## src/rtl/cu_pkg.sv

```systemverilog
// Shared decode definitions for the RV32I main control unit.
package cu_pkg;

    localparam int unsigned OPCODE_W = 7;
    localparam int unsigned FUNCT3_W = 3;
    localparam int unsigned FUNCT7_W = 7;
    localparam int unsigned ALU_OP_W = 4;

    localparam logic [OPCODE_W-1:0] OP_R      = 7'b0110011;
    localparam logic [OPCODE_W-1:0] OP_IMM    = 7'b0010011;
    localparam logic [OPCODE_W-1:0] OP_LOAD   = 7'b0000011;
    localparam logic [OPCODE_W-1:0] OP_STORE  = 7'b0100011;
    localparam logic [OPCODE_W-1:0] OP_BRANCH = 7'b1100011;
    localparam logic [OPCODE_W-1:0] OP_LUI    = 7'b0110111;

    localparam logic [FUNCT7_W-1:0] F7_BASE = 7'b0000000;
    localparam logic [FUNCT7_W-1:0] F7_ALT  = 7'b0100000;

    typedef enum logic [ALU_OP_W-1:0] {
        ALU_AND   = 4'b0000,
        ALU_OR    = 4'b0001,
        ALU_ADD   = 4'b0010,
        ALU_XOR   = 4'b0011,
        ALU_SLL   = 4'b0100,
        ALU_SRL   = 4'b0101,
        ALU_SUB   = 4'b0110,
        ALU_SRA   = 4'b0111,
        ALU_SLT   = 4'b1000,
        ALU_SLTU  = 4'b1001,
        ALU_PASSB = 4'b1010,
        ALU_NE    = 4'b1011,
        ALU_LT    = 4'b1100,
        ALU_GE    = 4'b1101,
        ALU_LTU   = 4'b1110,
        ALU_GEU   = 4'b1111
    } alu_op_t;

    typedef struct packed {
        logic mem_to_reg;
        logic branch;
        logic mem_read;
        logic mem_write;
        logic alu_src;
        logic reg_write;
    } ctrl_t;

    // Arithmetic/logic op selected by funct3; alt picks SUB/SRA variants.
    function automatic alu_op_t arith_op(input logic [FUNCT3_W-1:0] funct3, input logic alt);
        alu_op_t op;
        case (funct3)
            3'b000:  op = alt ? ALU_SUB : ALU_ADD;
            3'b001:  op = ALU_SLL;
            3'b010:  op = ALU_SLT;
            3'b011:  op = ALU_SLTU;
            3'b100:  op = ALU_XOR;
            3'b101:  op = alt ? ALU_SRA : ALU_SRL;
            3'b110:  op = ALU_OR;
            default: op = ALU_AND;
        endcase
        return op;
    endfunction

endpackage

```

## src/rtl/cu_decode.sv

```systemverilog
// Combinational RV32I main decoder: instruction -> strobes, ALU op, illegal flag.
module cu_decode
    import cu_pkg::*;
(
    input  logic [31:0] instruction,
    output ctrl_t       ctrl_c,
    output alu_op_t     alu_op_c,
    output logic        illegal_c
);

    logic [OPCODE_W-1:0] opcode;
    logic [FUNCT3_W-1:0] funct3;
    logic [FUNCT7_W-1:0] funct7;
    logic                unused_fields;

    assign opcode = instruction[6:0];
    assign funct3 = instruction[14:12];
    assign funct7 = instruction[31:25];
    // Register specifiers play no part in control decode.
    assign unused_fields = ^{instruction[24:15], instruction[11:7]};

    // Opcode/funct decode; any unsupported encoding collapses to a bubble.
    always_comb begin
        ctrl_c    = '0;
        alu_op_c  = ALU_AND;
        illegal_c = 1'b0;
        case (opcode)
            OP_R: begin
                ctrl_c.reg_write = 1'b1;
                if (funct7 == F7_BASE) begin
                    alu_op_c = arith_op(funct3, 1'b0);
                end else if (funct7 == F7_ALT && (funct3 == 3'b000 || funct3 == 3'b101)) begin
                    alu_op_c = arith_op(funct3, 1'b1);
                end else begin
                    illegal_c = 1'b1;
                end
            end
            OP_IMM: begin
                ctrl_c.reg_write = 1'b1;
                ctrl_c.alu_src   = 1'b1;
                case (funct3)
                    3'b001: begin
                        if (funct7 == F7_BASE) alu_op_c = ALU_SLL;
                        else                   illegal_c = 1'b1;
                    end
                    3'b101: begin
                        if (funct7 == F7_BASE)     alu_op_c = ALU_SRL;
                        else if (funct7 == F7_ALT) alu_op_c = ALU_SRA;
                        else                       illegal_c = 1'b1;
                    end
                    default: alu_op_c = arith_op(funct3, 1'b0);
                endcase
            end
            OP_LOAD: begin
                ctrl_c.reg_write  = 1'b1;
                ctrl_c.alu_src    = 1'b1;
                ctrl_c.mem_read   = 1'b1;
                ctrl_c.mem_to_reg = 1'b1;
                alu_op_c          = ALU_ADD;
                case (funct3)
                    3'b000, 3'b001, 3'b010, 3'b100, 3'b101: illegal_c = 1'b0;
                    default:                                 illegal_c = 1'b1;
                endcase
            end
            OP_STORE: begin
                ctrl_c.alu_src   = 1'b1;
                ctrl_c.mem_write = 1'b1;
                alu_op_c         = ALU_ADD;
                case (funct3)
                    3'b000, 3'b001, 3'b010: illegal_c = 1'b0;
                    default:                illegal_c = 1'b1;
                endcase
            end
            OP_BRANCH: begin
                ctrl_c.branch = 1'b1;
                case (funct3)
                    3'b000:  alu_op_c = ALU_SUB;
                    3'b001:  alu_op_c = ALU_NE;
                    3'b100:  alu_op_c = ALU_LT;
                    3'b101:  alu_op_c = ALU_GE;
                    3'b110:  alu_op_c = ALU_LTU;
                    3'b111:  alu_op_c = ALU_GEU;
                    default: illegal_c = 1'b1;
                endcase
            end
            OP_LUI: begin
                ctrl_c.reg_write = 1'b1;
                ctrl_c.alu_src   = 1'b1;
                alu_op_c         = ALU_PASSB;
            end
            default: illegal_c = 1'b1;
        endcase
        if (illegal_c) begin
            ctrl_c   = '0;
            alu_op_c = ALU_AND;
        end
    end

endmodule

```

## src/rtl/control_unit.sv

```systemverilog
// RV32I main control unit: decoded controls registered once on clk.
// Define CU_ILLEGAL_DETECT_EN to add the registered 'illegal' output.
module control_unit
    import cu_pkg::*;
(
    input  logic        clk,
    input  logic        rst,
    input  logic [31:0] instruction,
    output logic [3:0]  ALUOp,
    output logic        MemtoReg,
    output logic        Branch,
    output logic        MemRead,
    output logic        MemWrite,
    output logic        ALUSrc,
    output logic        RegWrite
`ifdef CU_ILLEGAL_DETECT_EN
    ,
    output logic        illegal
`endif
);

    ctrl_t   ctrl_c;
    alu_op_t alu_op_c;
    logic    illegal_c;
    ctrl_t   ctrl_q;
    alu_op_t alu_op_q;

    cu_decode u_decode (
        .instruction (instruction),
        .ctrl_c      (ctrl_c),
        .alu_op_c    (alu_op_c),
        .illegal_c   (illegal_c)
    );

    // Output register; reset clears everything immediately.
    always_ff @(posedge clk or posedge rst) begin
        if (rst) begin
            ctrl_q   <= '0;
            alu_op_q <= ALU_AND;
        end else begin
            ctrl_q   <= ctrl_c;
            alu_op_q <= alu_op_c;
        end
    end

`ifdef CU_ILLEGAL_DETECT_EN
    logic illegal_q;

    // Unsupported-encoding flag, same latency as the controls.
    always_ff @(posedge clk or posedge rst) begin
        if (rst) illegal_q <= 1'b0;
        else     illegal_q <= illegal_c;
    end

    assign illegal = illegal_q;
`else
    logic unused_illegal;
    assign unused_illegal = illegal_c;
`endif

    assign ALUOp    = ALU_OP_W'(alu_op_q);
    assign MemtoReg = ctrl_q.mem_to_reg;
    assign Branch   = ctrl_q.branch;
    assign MemRead  = ctrl_q.mem_read;
    assign MemWrite = ctrl_q.mem_write;
    assign ALUSrc   = ctrl_q.alu_src;
    assign RegWrite = ctrl_q.reg_write;

endmodule

```

## config.mk

```make
export PLATFORM = ihp-sg13g2
export DESIGN_NAME = control_unit
export DESIGN_NICKNAME = d
export VERILOG_FILES = /design/src/rtl/cu_pkg.sv /design/src/rtl/cu_decode.sv /design/src/rtl/control_unit.sv
export SDC_FILE = /design/constraint.sdc
export NUM_CORES = 1
export LEC_CHECK = 0
export ABC_CLOCK_PERIOD_IN_PS = 1000
export BUFFER_PORTS_ARGS = -buffer_cell sg13g2_buf_4
export CAP_MARGIN = 40
export CORE_AREA = 18 18 81 84
export CTS_CLUSTER_DIAMETER = 80
export CTS_CLUSTER_SIZE = 6
export DETAILED_ROUTE_END_ITERATION = 6
export DIE_AREA = 0 0 99 102
export HOLD_SLACK_MARGIN = 0.08
export PLACE_DENSITY = 0.6
export SYNTH_ARGS = -nofsm -noshare
export SYNTH_HDL_FRONTEND = slang
export SYNTH_SLANG_ARGS = --single-unit
```

## constraint.sdc

```tcl
create_clock -name clk -period 1 [get_ports clk]
set_input_delay 0.05 -clock clk [delete_from_list [all_inputs] [get_ports clk]]
set_output_delay 0.05 -clock clk [all_outputs]
set_load 0.05 [all_outputs]
```

## ihp-sg13g2_excerpts/config.mk

```make
# Some lines of ihp-sg13g2/config.mk
# The design's config.mk overrides what is set with ?=.
export DONT_USE_CELLS += \
sg13g2_lgcp_1 \
sg13g2_sighold \
sg13g2_slgcp_1 \
sg13g2_dfrbp_2
export MIN_ROUTING_LAYER    ?= Metal2
export MAX_ROUTING_LAYER    ?= Metal5
```

## ihp-sg13g2_excerpts/tech.lef

```lef
# Some lines of ihp-sg13g2/lef/sg13g2_tech.lef
LAYER Metal2
  TYPE ROUTING ;
  DIRECTION VERTICAL ;
  PITCH 0.48 ;
  WIDTH 0.20 ;
END Metal2
LAYER Metal3
  TYPE ROUTING ;
  DIRECTION HORIZONTAL ;
  PITCH 0.42 ;
  WIDTH 0.20 ;
END Metal3
LAYER Metal4
  TYPE ROUTING ;
  DIRECTION VERTICAL ;
  PITCH 0.48 ;
  WIDTH 0.20 ;
END Metal4
LAYER Metal5
  TYPE ROUTING ;
  DIRECTION HORIZONTAL ;
  PITCH 0.42 ;
  WIDTH 0.20 ;
END Metal5
# Some lines of ihp-sg13g2/lef/sg13g2_stdcell.lef
SITE CoreSite
  CLASS CORE ;
  SIZE 0.48 BY 3.78 ;
END CoreSite
```

## ihp-sg13g2_excerpts/setRC.tcl

```tcl
# Some lines of ihp-sg13g2/setRC.tcl
# Resistance in kohm and capacitance in pF, per um of wire. Final timing uses extracted values instead.
set_layer_rc -layer Metal2 -resistance 2.53519E-03 -capacitance 1.69121E-04
set_layer_rc -layer Metal3 -resistance 1.54329E-03 -capacitance 1.82832E-04
set_layer_rc -layer Metal4 -resistance 6.31424E-04 -capacitance 1.66454E-04
set_layer_rc -layer Metal5 -resistance 6.84051E-04 -capacitance 8.57431E-05
set_wire_rc -signal -resistance 2.07259E-03 -capacitance 1.73072E-04
set_wire_rc -clock -resistance 2.48603E-03 -capacitance 1.44812E-04
```

## ihp-sg13g2_excerpts/cells.lib

```liberty
/* Excerpt of the cell library that the flow read, with its values unchanged. Cells: for some kinds
   of gate, the type with the most instances after synthesis (run 1). Some cells of the worst setup
   path after synthesis (run 1) are included. Some of that path's arcs have their delay table, with
   only the index points near the path's slews and loads. The other tables are samples, cut to their
   first index points. Other cells, attributes and tables are omitted. */
/* ihp-sg13g2/lib/sg13g2_stdcell_typ_1p20V_25C.lib */
library (sg13g2_stdcell_typ_1p20V_25C) {
  delay_model : table_lookup;
  capacitive_load_unit (1,pf);
  leakage_power_unit : "1pW";
  time_unit : "1ns";
  voltage_unit : "1V";
  nom_temperature : 25;
  nom_voltage : 1.2;
  operating_conditions (sg13g2_stdcell_typ_1p20V_25C) {
    process : 1;
    temperature : 25;
    voltage : 1.2;
  }
  power_lut_template (POWER_7x7ds1) {
    variable_1 : input_transition_time;
    variable_2 : total_output_net_capacitance;
  }
  lu_table_template (TIMING_DELAY_7x7ds1) {
    variable_1 : input_net_transition;
    variable_2 : total_output_net_capacitance;
  }
  power_lut_template (passive_POWER_7x1ds1) {
    variable_1 : input_transition_time;
  }
  cell (sg13g2_a21oi_2) {
    area : 14.5152;
    pin (Y) {
      direction : "output";
      function : "!((A1*A2)+B1)";
      max_capacitance : 0.6;
      timing () {
        related_pin : "A2";
        timing_sense : negative_unate;
        timing_type : combinational;
        cell_fall (TIMING_DELAY_7x7ds1) {
          index_1 ("0.0966, 0.174, 0.3294");
          index_2 ("0.001, 0.0468, 0.078");
          values ( \
            "0.0687005, 0.175312, 0.239961", \
            "0.0866366, 0.20758, 0.274904", \
            "0.11129, 0.26087, 0.336004" \
          );
        }
      }
    }
    pin (A1) {
      direction : "input";
      capacitance : 0.00581304;
      rise_capacitance : 0.00575811;
      fall_capacitance : 0.00586796;
    }
    pin (A2) {
      direction : "input";
      capacitance : 0.00608028;
      rise_capacitance : 0.00617136;
      fall_capacitance : 0.0059892;
    }
    pin (B1) {
      direction : "input";
      capacitance : 0.00564011;
      rise_capacitance : 0.00578165;
      fall_capacitance : 0.00549856;
    }
  }
  cell (sg13g2_dfrbpq_1) {
    area : 48.9888;
    cell_leakage_power : 510.516;
    pin (Q) {
      direction : "output";
      function : "IQ";
      max_capacitance : 0.3;
    }
    pin (CLK) {
      direction : "input";
      capacitance : 0.00276968;
      rise_capacitance : 0.00296935;
      fall_capacitance : 0.00253673;
      internal_power () {
        rise_power (passive_POWER_7x1ds1) {
          index_1 ("0.0186, 0.0966, 0.174");
          values ( \
            "0.0110468, 0.0106605, 0.0106869" \
          );
        }
      }
    }
    pin (D) {
      direction : "input";
      capacitance : 0.00141962;
      rise_capacitance : 0.00140953;
      fall_capacitance : 0.00142972;
    }
    pin (RESET_B) {
      direction : "input";
      capacitance : 0.00508666;
      rise_capacitance : 0.00509659;
      fall_capacitance : 0.00507838;
    }
    ff (IQ,IQN) {
      clear : "RESET_B'";
      clocked_on : "CLK";
      next_state : "D";
    }
  }
  cell (sg13g2_nand2_1) {
    area : 7.2576;
    cell_leakage_power : 81.2456;
    pin (Y) {
      direction : "output";
      function : "!(A*B)";
      max_capacitance : 0.3;
      internal_power () {
        related_pin : "B";
        rise_power (POWER_7x7ds1) {
          index_1 ("0.0186, 0.0966");
          index_2 ("0.001, 0.0234");
          values ( \
            "0.00191815, 0.00206323", \
            "0.00176814, 0.00192937" \
          );
        }
      }
    }
    pin (A) {
      direction : "input";
      capacitance : 0.00288593;
      rise_capacitance : 0.00292764;
      fall_capacitance : 0.00284422;
    }
    pin (B) {
      direction : "input";
      capacitance : 0.00297812;
      rise_capacitance : 0.00309603;
      fall_capacitance : 0.0028602;
    }
  }
  cell (sg13g2_nand4_1) {
    area : 10.8864;
    pin (Y) {
      direction : "output";
      function : "!(A*B*C*D)";
      max_capacitance : 0.3;
      timing () {
        related_pin : "D";
        timing_sense : negative_unate;
        timing_type : combinational;
        cell_fall (TIMING_DELAY_7x7ds1) {
          index_1 ("0.0186, 0.0966");
          index_2 ("0.001, 0.0234");
          values ( \
            "0.0829563, 0.26089", \
            "0.108794, 0.289985" \
          );
        }
      }
    }
    pin (A) {
      direction : "input";
      capacitance : 0.00287103;
      rise_capacitance : 0.00290247;
      fall_capacitance : 0.00283958;
    }
    pin (B) {
      direction : "input";
      capacitance : 0.00301034;
      rise_capacitance : 0.00310698;
      fall_capacitance : 0.00291369;
    }
    pin (C) {
      direction : "input";
      capacitance : 0.00302907;
      rise_capacitance : 0.00313842;
      fall_capacitance : 0.00291972;
    }
    pin (D) {
      direction : "input";
      capacitance : 0.00299934;
      rise_capacitance : 0.00312127;
      fall_capacitance : 0.00287742;
    }
  }
  cell (sg13g2_nor4_1) {
    area : 10.8864;
    pin (Y) {
      direction : "output";
      function : "!(A+B+C+D)";
      max_capacitance : 0.3;
      timing () {
        related_pin : "C";
        timing_sense : negative_unate;
        timing_type : combinational;
        cell_rise (TIMING_DELAY_7x7ds1) {
          index_1 ("0.174, 0.3294");
          index_2 ("0.001, 0.0234");
          values ( \
            "0.138547, 0.414868", \
            "0.163263, 0.464243" \
          );
        }
      }
    }
    pin (A) {
      direction : "input";
      capacitance : 0.00298675;
      rise_capacitance : 0.0029524;
      fall_capacitance : 0.00302109;
    }
    pin (B) {
      direction : "input";
      capacitance : 0.003003;
      rise_capacitance : 0.00299387;
      fall_capacitance : 0.00301212;
    }
    pin (C) {
      direction : "input";
      capacitance : 0.00297233;
      rise_capacitance : 0.00298617;
      fall_capacitance : 0.00295848;
    }
    pin (D) {
      direction : "input";
      capacitance : 0.00283259;
      rise_capacitance : 0.00292446;
      fall_capacitance : 0.00274073;
    }
  }
  cell (sg13g2_o21ai_1) {
    area : 9.072;
    cell_leakage_power : 126.64;
    pin (Y) {
      direction : "output";
      function : "!((A1+A2)*B1)";
      max_capacitance : 0.3;
      timing () {
        related_pin : "A2";
        timing_sense : negative_unate;
        timing_type : combinational;
        cell_rise (TIMING_DELAY_7x7ds1) {
          index_1 ("0.0186, 0.0966, 0.174");
          index_2 ("0.001, 0.0234");
          values ( \
            "0.0584838, 0.216364", \
            "0.0878974, 0.251992", \
            "0.108542, 0.286795" \
          );
        }
      }
    }
    pin (A1) {
      direction : "input";
      capacitance : 0.00337155;
      rise_capacitance : 0.00346418;
      fall_capacitance : 0.00327892;
    }
    pin (A2) {
      direction : "input";
      capacitance : 0.0033406;
      rise_capacitance : 0.00352754;
      fall_capacitance : 0.00315366;
    }
    pin (B1) {
      direction : "input";
      capacitance : 0.00320963;
      rise_capacitance : 0.00329962;
      fall_capacitance : 0.00311964;
    }
  }
}
```

Yosys cells after proc, flatten, opt, wreduce, memory -nomap -nowiden

Cells that the tools add are included.

Equal/unequal tests: 14
Mux-type cells: 28
Reduce and logical (&&, ||, !) cells: 10

Operator list:

| cell                 | count |
|---|---|
| $pmux W4 S7          | 2 |
| $pmux W4 S5          | 2 |
| $eq A7 B6 Y1 const B | 4 |
| $pmux W4 S6          | 1 |
| $mux W4              | 4 |
| $mux W1              | 13 |
| $eq A3 B3 Y1 const B | 4 |
| $pmux W4 S2          | 1 |
| $reduce_or A4 Y1     | 2 |
| $eq A7 B2 Y1 const B | 1 |
| $eq A7 B5 Y1 const B | 1 |
| $eq A7 B7 Y1 const B | 1 |
| $logic_not A7 Y1     | 1 |
| $eq A3 B2 Y1 const B | 2 |
| $mux W3              | 2 |
| $mux W6              | 1 |
| $pmux W1 S6          | 1 |
| $reduce_or A6 Y1     | 1 |
| $reduce_or A5 Y1     | 1 |
| $eq A3 B1 Y1 const B | 1 |
| $logic_not A3 Y1     | 1 |
| $reduce_or A3 Y1     | 1 |
| $pmux W1 S2          | 1 |
| $reduce_or A2 Y1     | 1 |
| other kinds (2)      | 2 |

Flip-flop bits (word level): 10
Word-level logic and storage cells: 59

Depth between registers and ports, before layout

Gate-level depths: netlist (run 1).

Depth in word-level cells: 7
Depth in mapped cells: 6

Hierarchy

A second synthesis (run 1) with hierarchy kept.

Cell total of the unflattened synthesis: 95
Area total of the unflattened synthesis: 1,297.2 µm²

Modules (own cells, without submodules):

| module       | cells each | times used | seq. area each (µm²) | area each (µm²) |
|---|---|---|---|---|
| cu_decode    | 84         | 1          | 0.0                  | 800.1 |
| control_unit | 11         | 1          | 489.9                | 497.1 |

Worst setup path before layout (run 1)

No wires, ideal clock.

Kind: input port to flip-flop
From: input instruction[29]
To: register ctrl_q, in the netlist ALUSrc
Data required time: 0.856 ns
Path buffers: 0
Slack: 0.058 ns
Stages on the path: 5
Setup time: 0.144 ns
Data arrival time: 0.798 ns
Path through: nor4_2 > a21oi_2 > o21ai_1 > nand4_1 > nor4_1

RTL lines:

| element                | RTL line           | RTL |
|---|---|---|
| start: declaration     | control_unit.sv:8  | `input logic [31:0] instruction,` |
| end signal: assignment | control_unit.sv:41 | `ctrl_q <= ctrl_c;` |
| end: declaration       | control_unit.sv:25 | `ctrl_t ctrl_q;` |

Cells and area after synthesis (run 1), for the excerpt's cell types

Instances and area:

| library cell     | count | total area (µm²) |
|---|---|---|
| nand2_1          | 11    | 79.8 |
| dfrbpq_1         | 9     | 440.9 |
| o21ai_1          | 7     | 63.5 |
| nand4_1          | 4     | 43.5 |
| nor4_1           | 3     | 32.7 |
| a21oi_2          | 2     | 29.0 |
| other types (24) | 52    | 547.9 |
| total            | 88    | 1,237.4 |

Cell delays on the worst setup path before layout (run 1)

No wires, ideal clock.

Kind: input port to flip-flop
Arrival at the input port: 0.0500 ns

Arcs:

| library cell | timing arc | edges        | input slew (ns) | fanout | load capacitance (pF) | cell delay (ns) |
|---|---|---|---|---|---|---|
| nor4_2       | A -> Y     | fall -> rise | 0.0000          | 4      | 0.0155                | 0.1920 |
| a21oi_2      | A2 -> Y    | rise -> fall | 0.1889          | 3      | 0.0079                | 0.1076 |
| o21ai_1      | A2 -> Y    | fall -> rise | 0.0621          | 1      | 0.0031                | 0.0902 |
| nand4_1      | D -> Y     | rise -> fall | 0.0737          | 5      | 0.0146                | 0.2110 |
| nor4_1       | C -> Y     | fall -> rise | 0.1942          | 1      | 0.0014                | 0.1469 |

Data arrival time: 0.7976 ns
Data required time: 0.8560 ns
Slack: 0.0584 ns

==> results of run 1 <==
==> power by group through the flow <==
| stage | registers [W] | logic [W] | clock network, W |
|---|---|---|---|
| 6_report | 0.000486 | 0.000132 | 0.000134 |
| 5_1_grt | 0.000485 | 0.000144 | 0.000149 |
| 4_1_cts | 0.000486 | 0.000132 | 0.000135 |
| 3_5_place_dp | 0.000493 | 0.000129 | 0 |
| 3_3_place_gp | 0.000493 | 0.000128 | 0 |
| 2_1_floorplan | 0.000495 | 0.0000647 | 0 |
==> cell type report <==
class,instances,area share
multi-input combinational,68,0.394
timing repair buffer,47,0.323
sequential,9,0.249
clock buffer,3,0.0154
inverter,5,0.0154
clock inverter,1,0.00307
==> worst min-delay path, cell delays in order <==
cell and delay, ps:
buf_4 80, nor2_1 50, nand2_1 40, nor4_1 30
==> per-layer routing <==
layer,share of wire,global-route usage,vias to the layer above
Metal3,0.40,0.0539,9
Metal2,0.59,0.102,306
Metal1,-,-,404
Metal4,0.011,0,0
Metal5,0,0,-
==> placed cells by master, fill, tap and decap left out <==
master / instances
nor4_2: 1
nor2b_1: 3
dlygate4sd3_1: 1
or2_2: 1
or2_1: 3
nor3_2: 1
nand3b_1: 3
a21oi_2: 2
xnor2_1: 3
and4_1: 1
xor2_1: 1
inv_1: 6
nand2_1: 11
or3_2: 1
buf_1: 14
nor2_1: 4
nor2_2: 1
buf_4: 30
nand4_1: 4
a21oi_1: 4
nand2b_1: 3
nor4_1: 3
nand3_1: 5
nor3_1: 1
buf_2: 5
o21ai_1: 7
dfrbpq_1: 9
a21o_1: 3
a22oi_1: 1
or4_1: 1
==> timing repair <==
| action | 4_1_cts | 5_1_grt |
|---|---|---|
| gates resized for setup | 0 | 0 |
| hold endpoints to repair | 1 | 0 |
| hold buffers | 1 | 0 |
==> worst max-delay path by stage <==
stage | to | depth (start not counted) | from
after global routing | MemWrite | 7 | instruction[29]
after detailed placement | MemWrite | 7 | instruction[29]
final | MemWrite | 7 | instruction[29]
after global placement | ALUSrc | 7 | instruction[29]
after floorplan | ALUSrc | 5 | instruction[29]
after CTS | MemWrite | 7 | instruction[29]
==> sequential cells by signal (all words and copies together), names as in the netlist <==
signal and flops:
ALUOp 4, ALUSrc 1, Branch 1, MemRead 1
MemWrite 1, RegWrite 1
==> per-stage QoR <==
step / utilization / hold slack [ps] / cells
floorplan: - / 131 / 88
global placement: 0.429 / 243 / 128
detailed placement: 0.429 / 243 / 128
CTS: 0.442 / 139 / 133
global route: 0.442 / 139 / 133
finish: 0.442 / 136 / 133
==> cells by family (layout without fill, tap and decap cells) <==
kind of cell              Yosys count  in the layout  synth area share
buffers and inverters              11             56            0.0792
DFF                                 9              9             0.356
xor gates and xnor gates            4              4            0.0469
and+or+nand+nor                    47             47             0.374
AOI/OAI and AO/OA                  17             17             0.144
==> impl_metrics.csv, run 1 <==
group,metric,value,unit
status,outcome,"complete, no violations",
worst_setup_path,slowest_stage,"nor4_2",
timing,period_needed,900,ps
worst_setup_path,cp.arrival,910,ps
grt,antenna_found_initial,0,
synthesis,synthTopCellsByCount,"nand2_1 (11), dfrbpq_1 (9), o21ai_1 (7)",
grt,grt_max_degree,8,
synthesis,synth_area_per_cell,14.1,µm²
synthesis,ys.flop_type,"dfrbpq_1",
timing,slew_headroom,0.915,
synthesis,syn_area,1240,µm²
timing,setup_violations,0,
final_layout,final_area,1770,µm²
power,seqPwrFrac,0.646,
worst_setup_path,worst-setup-path-type,"input pin to register",
worst_setup_path,cp_max_fo,5,
power,leakage,149,nW
power,power,0.000752,W
worst_setup_path,critPathBufInv,2,
cts,cts_setup_buffers,0,
grt,grt_usage,0.0378,
job,drv_cap,0,
cts,cts_max_level,1,
power,comb_power_share,0.176,
floorplanning,die_y,102,µm
hold_path,min_from,"instruction[4]",
detailed_routing,wirelength,2.69,mm
timing,post-route-period-util,0.900,
timing,fmax,1110,MHz
final_layout,seqCellArea,441,µm²
detailed_routing,post-route-drc-count,0,
floorplanning,core-area,4010,µm²
timing,rsz0062_at_grt,"no",
floorplanning,dieArea,10100,µm²
synthesis,synth_cell_types,30,
power,internal-power,0.000618,W
timing,slew_violations,0,
synthesis,synth.top_cell.area_share,0.356,
hold_path,holdPathStages,4,
synthesis,netlist_instances,88,
floorplanning,start_util,0.309,
detailed_routing,drtAntennaViolNets,0,
grt,grt_first_pass_wirelength,4.30,mm
worst_setup_path,cp-start-kind,"input pin",
power,pwr-share-clk,0.178,
floorplanning,io_pins,44,
cts,clk_pin_slew,50,ps
worst_setup_path,path_cells,"buf_4 > nor4_2 > a21oi_2 > o21ai_1 > nand4_1 > buf_4 > nor4_1",
final_layout,drive_gt1_frac,0.316,
detailed_routing,drt-metal2-wl,1.59,mm
synthesis,yosysMostFrequentCell,"nand2_1",
final_layout,num-nets-final,168,
cts,clock_path_buffers,2,
cts,clock-sinks,9,
worst_setup_path,critPathMaxStageDelay,220,ps
final_layout,syn_to_final_growth,43.1,%
cts,cts_tree,"done",
synthesis,ys_warn_count,1,
detailed_routing,vias_per_cell,5.41,
power,switching_power,0.000134,W
detailed_routing,drt-initial-drc-count,44,
cts,root_buffer,"buf_2",
floorplanning,chipWidth,99,µm
placement,placed_area,1720,µm²
grt,grt_pass1_vias,746,
timing,tns,0,ps
hold_path,hold_end,"MemWrite",
worst_setup_path,crit_path_end_kind,"register",
synthesis,ys_ff_latch,9,
timing,tightest_slew,214,ps
detailed_routing,dr_wl_metal3,1.07,mm
power,power.density,425,nW/µm²
grt,overflow,0,
synthesis,ys_top_cells_by_area,"dfrbpq_1 (36%), nand2_1 (6.5%), o21ai_1 (5.1%), nand3_1 (3.7%), nand4_1 (3.5%)",
final_layout,multi_input_area,699,µm²
worst_setup_path,critPathRequiredTime,1010,ps
floorplanning,n_tap_cell,0,
power,swShare,0.178,
final_layout,nFillCells,257,
worst_setup_path,timing.critical_path.mode_cell,"buf_4",
placement,dp_slack,-63.5,ps
final_layout,antenna_cells,0,
placement,dp_hpwl,2.32,mm
cts,numCtsBuffers,3,
placement,io_buffers,28,
power,ir_drop,658,µV
detailed_routing,via_count,719,
timing,setup_ws,100,ps
placement,gp_congestion,0.451,
synthesis,ys_seq_area_frac,0.356,
worst_setup_path,cp_top_family,"simple AND/OR/NAND/NOR gates",
detailed_routing,wl_per_cell,20.3,µm
floorplanning,rows,17,
timing,drv_fanout,0,
detailed_routing,dr.pass1.iters,4,
hold_path,holdCritPathClass,"input pin to register",
synthesis,yosys.area.top_type,"dfrbpq_1",
synthesis,syn_nets,122,
timing,hold_viol,0,
detailed_routing,wl_metal4,29,µm
Power figures use the tool's default switching activity.
==> run 2: changes to the inputs <==
==> constraint.sdc (replaced) <==
create_clock -name clk -period 1 [get_ports clk]
set_input_delay 0.2 -clock clk [delete_from_list [all_inputs] [get_ports clk]]
set_output_delay 0.2 -clock clk [all_outputs]
set_load 0.05 [all_outputs]
==> run 2 against run 1 <==
Effect of this change:
- first-iteration DRC count fell by 4.5%
- hold slack better by 120 ps
- global-route usage up 0.17 points
- worst setup slack got worse by 63 ps
- routed wire length is 2.2% higher
- sequential share of layout area fell by 2.6 points
- clock-buffer cell count is the same
- fmax fell by 6.5%
- clock power hardly changed
- non-clock buffer count up 21
- cell area is 11% higher
- largest power group unchanged
- highest routed layer unchanged
==> impl_metrics.csv, run 2 (same netlist as run 1, synthesis figures left out) <==
group,metric,value,unit
floorplanning,start_util,0.309,
timing,period_needed,963,ps
final_layout,post-route-util,0.492,
worst_setup_path,cp.arrival,1000,ps
placement,dp_slack,-136,ps
grt,antenna_found_initial,0,
worst_setup_path,critPathRequiredTime,1040,ps
worst_setup_path,slowest_stage,"nor4_2",
timing,post-route-period-util,0.963,
power,leakage,139,nW
final_layout,largest_reg_flops,4,
timing,tns,0,ps
placement,io_buffers,28,
timing,hold_viol,0,
floorplanning,core-area,4010,µm²
grt,grt_max_degree,9,
detailed_routing,drt-initial-drc-count,42,
detailed_routing,dr.pass1.iters,4,
status,outcome,"complete, no violations",
grt,grt_pass1_vias,782,
timing,setup_ws,37.3,ps
power,power.density,390,nW/µm²
floorplanning,chipWidth,99,µm
final_layout,final_common_cell,"buf_1",
timing,slew_violations,0,
worst_setup_path,path_cells,"buf_16 > nor4_2 > nand3_1 > nand4_1 > nand4_1 > buf_2 > buf_1 > nor2b_1",
worst_setup_path,crit_path_end_kind,"register",
timing,slew_headroom,0.920,
timing,setup_violations,0,
worst_setup_path,cp_top_family,"simple AND/OR/NAND/NOR gates",
cts,holdBufCountCts,0,
timing,drv_fanout,0,
final_layout,final_area,1970,µm²
cts,cts_tree,"done",
final_layout,syn_to_final_growth,59.5,%
worst_setup_path,timing.critical_path.mode_cell,"nand4_1",
timing,fmax,1040,MHz
cts,clk_pin_slew,50,ps
final_layout,nFillCells,249,
final_layout,drive_gt1_frac,0.305,
cts,cts_max_level,1,
detailed_routing,wirelength,2.75,mm
floorplanning,n_tap_cell,0,
cts,numCtsBuffers,3,
worst_setup_path,critPathMaxStageDelay,190,ps
detailed_routing,vias_per_cell,5.02,
final_layout,num-nets-final,189,
final_layout,antenna_cells,0,
detailed_routing,via_count,773,
floorplanning,io_pins,44,
timing,tightest_slew,200,ps
cts,clock-sinks,9,
grt,overflow,0,
worst_setup_path,worst-setup-path-type,"input pin to register",
grt,grt_first_pass_wirelength,4.52,mm
power,ir_drop,555,µV
grt,grt_usage,0.0394,
worst_setup_path,crit_path_start,"instruction[29]",
detailed_routing,post-route-drc-count,0,
worst_setup_path,critPathBufInv,3,
worst_setup_path,cp_max_fo,5,
floorplanning,dieArea,10100,µm²
placement,dp_hpwl,2.36,mm
timing,hold_slack,254,ps
detailed_routing,drtAntennaViolNets,0,
detailed_routing,wl_per_cell,17.9,µm
worst_setup_path,cp-start-kind,"input pin",
timing,rsz0062_at_grt,"yes",
floorplanning,die_y,102,µm
placement,placed_area,1890,µm²
hold_path,holdCritPathClass,"input pin to async pin",
cts,root_buffer,"buf_2",
floorplanning,rows,17,
final_layout,mostFrequentLayoutCells,"buf_1 (33), buf_4 (28), nand2_1 (10)",
job,drv_cap,0,
placement,gp_congestion,0.488,
cts,clock_path_buffers,2,
[run 2: cell count changes in the layout (fill, tap and decap cells not counted), sizes merged]
cell and delta:
buf +22, dlygate4sd3 -1
[run 2: per-stage QoR]
step | power, W | instances
2_1_floorplan | 0.000561 | 88
3_3_place_gp | 0.000635 | 147
3_5_place_dp | 0.000637 | 147
4_1_cts | 0.000764 | 151
5_1_grt | 0.000797 | 154
6_report | 0.000769 | 154
[run 2: what timing repair did]
item | 4_1_cts | 5_1_grt
setup buffers | 0 | 3
gates resized for setup | 0 | 4
endpoints found under the setup margin | 0 | 7
[run 2: metal layers]
layer	GRT usage	vias to the layer above	routed length, µm
Metal5	0	-	0
Metal4	0	0	14
Metal3	0.0557	6	1150
Metal2	0.107	324	1590
Metal1	-	443	-
[run 2: how the worst max path moves through the flow]
stage          slack, ps        to  depth (start not counted)
2_1_floorplan        -40    ALUSrc                          5
3_3_place_gp        -150    ALUSrc                          7
3_5_place_dp        -140  ALUOp[0]                          9
4_1_cts               10  ALUOp[0]                          9
5_1_grt              -20  ALUOp[0]                          8
6_report              40    Branch                          8
[run 2: cell type report]
class,count,area (µm²),area share
inverters,5,27.2,0.0138
clock inverters,1,5.44,0.00276
clock buffers,3,27.2,0.0138
repair buffers,68,760,0.385
multi-input cells,68,713,0.361
flip-flops and latches,9,441,0.223
[run 2: power breakdown]
group	switching [W]	internal, W	total [W]
Sequential	0.000000263	0.000486	0.000486
Combinational	0.0000662	0.0000850	0.000151
Clock	0.0000695	0.0000623	0.000132
==> run 3: changes to the inputs <==
Settings changed: ABC_AREA set to 1.
==> run 3 against run 2 <==
Effect of this change:
- critical path depth grew 1
- largest cell class is now multi-input combinational cells
- synthesized area fell by 1.0%
- non-clock buffer count did not move
- utilization down 0.63 points
- clock power about the same
- clock-buffer cell count unchanged
- sequential cell count stayed put
- combinational power fell by 19%
- global-route usage is essentially flat
- sequential share of layout area grew 0.29 points
- sequential power is essentially flat
- hold slack better by 76 ps
==> impl_metrics.csv, run 3 <==
group,metric,value,unit
status,outcome,"complete, no violations",
cts,clock_path_buffers,2,
final_layout,nFillCells,248,
floorplanning,core-area,4010,µm²
placement,gp_congestion,0.506,
grt,grt_usage,0.0393,
synthesis,ys_ff_latch,9,
cts,clk_pin_slew,50,ps
synthesis,ys_seq_area_frac,0.360,
floorplanning,rows,17,
final_layout,largest_reg_flops,4,
timing,drv_fanout,0,
timing,rsz0062_at_grt,"yes",
grt,overflow,0,
floorplanning,start_util,0.305,
final_layout,num-nets-final,204,
final_layout,fin_cells,169,
detailed_routing,drt-initial-drc-count,18,
synthesis,synth_area_per_cell,12.4,µm²
cts,cts_tree,"done",
timing,hold_slack,330,ps
timing,post-route-period-util,0.945,
synthesis,netlist_instances,99,
synthesis,synth.top_cell.area_share,0.360,
timing,fmax,1060,MHz
worst_setup_path,cp-start-kind,"input pin",
placement,dp_hpwl,2.46,mm
cts,clock-sinks,9,
cts,cts_max_level,1,
worst_setup_path,crit_path_start,"instruction[29]",
timing,period_needed,945,ps
detailed_routing,vias_per_cell,4.53,
cts,root_buffer,"buf_2",
final_layout,antenna_cells,0,
synthesis,syn_nets,133,
floorplanning,dieArea,10100,µm²
worst_setup_path,critPathRequiredTime,1030,ps
floorplanning,n_tap_cell,0,
synthesis,synthTopCellsByCount,"nor2_1 (18), nand2_1 (14), dfrbpq_1 (9), inv_1 (9), nand3_1 (8)",
timing,setup_violations,0,
power,power.density,379,nW/µm²
job,drv_cap,0,
final_layout,drive_gt1_frac,0.308,
floorplanning,die_y,102,µm
timing,tns,0,ps
detailed_routing,drtAntennaViolNets,0,
floorplanning,chipWidth,99,µm
timing,slew_headroom,0.921,
power,leakage,140,nW
detailed_routing,dr.pass1.iters,4,
final_layout,final_common_cell,"buf_1",
hold_path,holdCritPathClass,"input pin to register",
floorplanning,io_pins,44,
synthesis,ys_warn_count,1,
detailed_routing,via_count,765,
timing,tightest_slew,197,ps
worst_setup_path,cp.arrival,980,ps
final_layout,mostFrequentLayoutCells,"buf_1 (39), buf_4 (29), nor2_1 (18)",
power,ir_drop,1070,µV
detailed_routing,post-route-drc-count,0,
grt,grt_max_degree,9,
placement,placed_cells,161,
placement,io_buffers,28,
grt,antenna_found_initial,0,
placement,placed_area,1870,µm²
final_layout,syn_to_final_growth,59.1,%
grt,grt_pass1_vias,807,
final_layout,final_area,1950,µm²
synthesis,yosys.area.top_type,"dfrbpq_1",
timing,hold_viol,0,
synthesis,synth_cell_types,22,
detailed_routing,wirelength,2.77,mm
placement,dp_slack,-169,ps
worst_setup_path,worst-setup-path-type,"input pin to register",
timing,slew_violations,0,
synthesis,syn_area,1220,µm²
hold_path,min_from,"instruction[3]",
detailed_routing,wl_per_cell,16.4,µm
timing,setup_ws,55.4,ps
cts,numCtsBuffers,3,
worst_setup_path,crit_path_end_kind,"register",
worst_setup_path,cp_max_fo,6,
synthesis,ys.flop_type,"dfrbpq_1",
grt,grt_first_pass_wirelength,4.61,mm
synthesis,yosysMostFrequentCell,"nor2_1",
synthesis,ys_top_cells_by_area,"dfrbpq_1 (36%), nor2_1 (11%), nand2_1 (8.3%), nand3_1 (5.9%), nand2_2 (5.3%)",
run 3: cell types whose count changed in the layout (fill, tap and decap cells not counted), moves of 4 or more:
| cell | change |
|---|---|
| nor2_1 | +14 |
| buf_1 | +6 |
| nand2_2 | +6 |
| buf_2 | -5 |
| inv_1 | +4 |
| nor2_2 | +4 |
run 3: kinds of logic (layout without fill, tap and decap cells):
logic type	count (synthesis)	count (layout)	synth area share
and+or+nand+nor	67	67	0.489
buffers and inverters	13	83	0.0726
AOI/OAI and AO/OA	9	9	0.0667
DFF	9	9	0.360
xor gates and xnor gates	1	1	0.0119
run 3: worst paths after layout:
path / end / depth (start not counted)
setup / recovery: ALUSrc / 9
hold / removal: MemRead / 5
max in group asynchronous: ALUOp[0] / 3
min in group asynchronous: ALUSrc / 2
run 3: area by class of cell:
| class | count | area [µm²] | area share |
|---|---|---|---|
| multi-input combinational | 77 | 704 | 0.361 |
| timing repair buffer | 68 | 704 | 0.361 |
| sequential | 9 | 441 | 0.226 |
| inverter | 11 | 67.1 | 0.0345 |
| clock buffer | 3 | 27.2 | 0.0140 |
| clock inverter | 1 | 5.44 | 0.00279 |
run 3: layer usage:
layer | wire, µm | GRT usage | vias to the layer above
Metal3 | 1110 | 0.0561 | 4
Metal5 | 0 | 0 | -
Metal1 | - | - | 458
Metal4 | 9 | 0 | 0
Metal2 | 1650 | 0.106 | 303
run 3: power by group:
group | total (W) | internal [W] | switching, W
Sequential | 0.000486 | 0.000486 | 0.000000197
Clock | 0.000129 | 0.0000623 | 0.0000662
Combinational | 0.000123 | 0.0000682 | 0.0000550
Total | 0.000738 | 0.000616 | 0.000121
run 3: timing repair:
item / CTS / global route
setup buffers: 0 / 4
pin swaps: 1 / 2
resized for setup: 0 / 2
endpoints found under the setup margin: 1 / 8
hold endpoints to repair: 0 / 0
hold buffers: 0 / 0
run 3: per-stage QoR:
step | util | total power (W)
floorplan | - | 0.000542
global placement | 0.467 | 0.000611
detailed placement | 0.467 | 0.000614
CTS | 0.475 | 0.000740
global route | 0.486 | 0.000765
finish | 0.486 | 0.000738
run 3: worst max-delay path, stage by stage:
cell and delay [ps]:
buf_4 60, nor2_1 70, nor2b_2 140, nand3_1 130, buf_1 100, nand3_1 40, nand3_1 90, buf_4 100
nor2_1 50
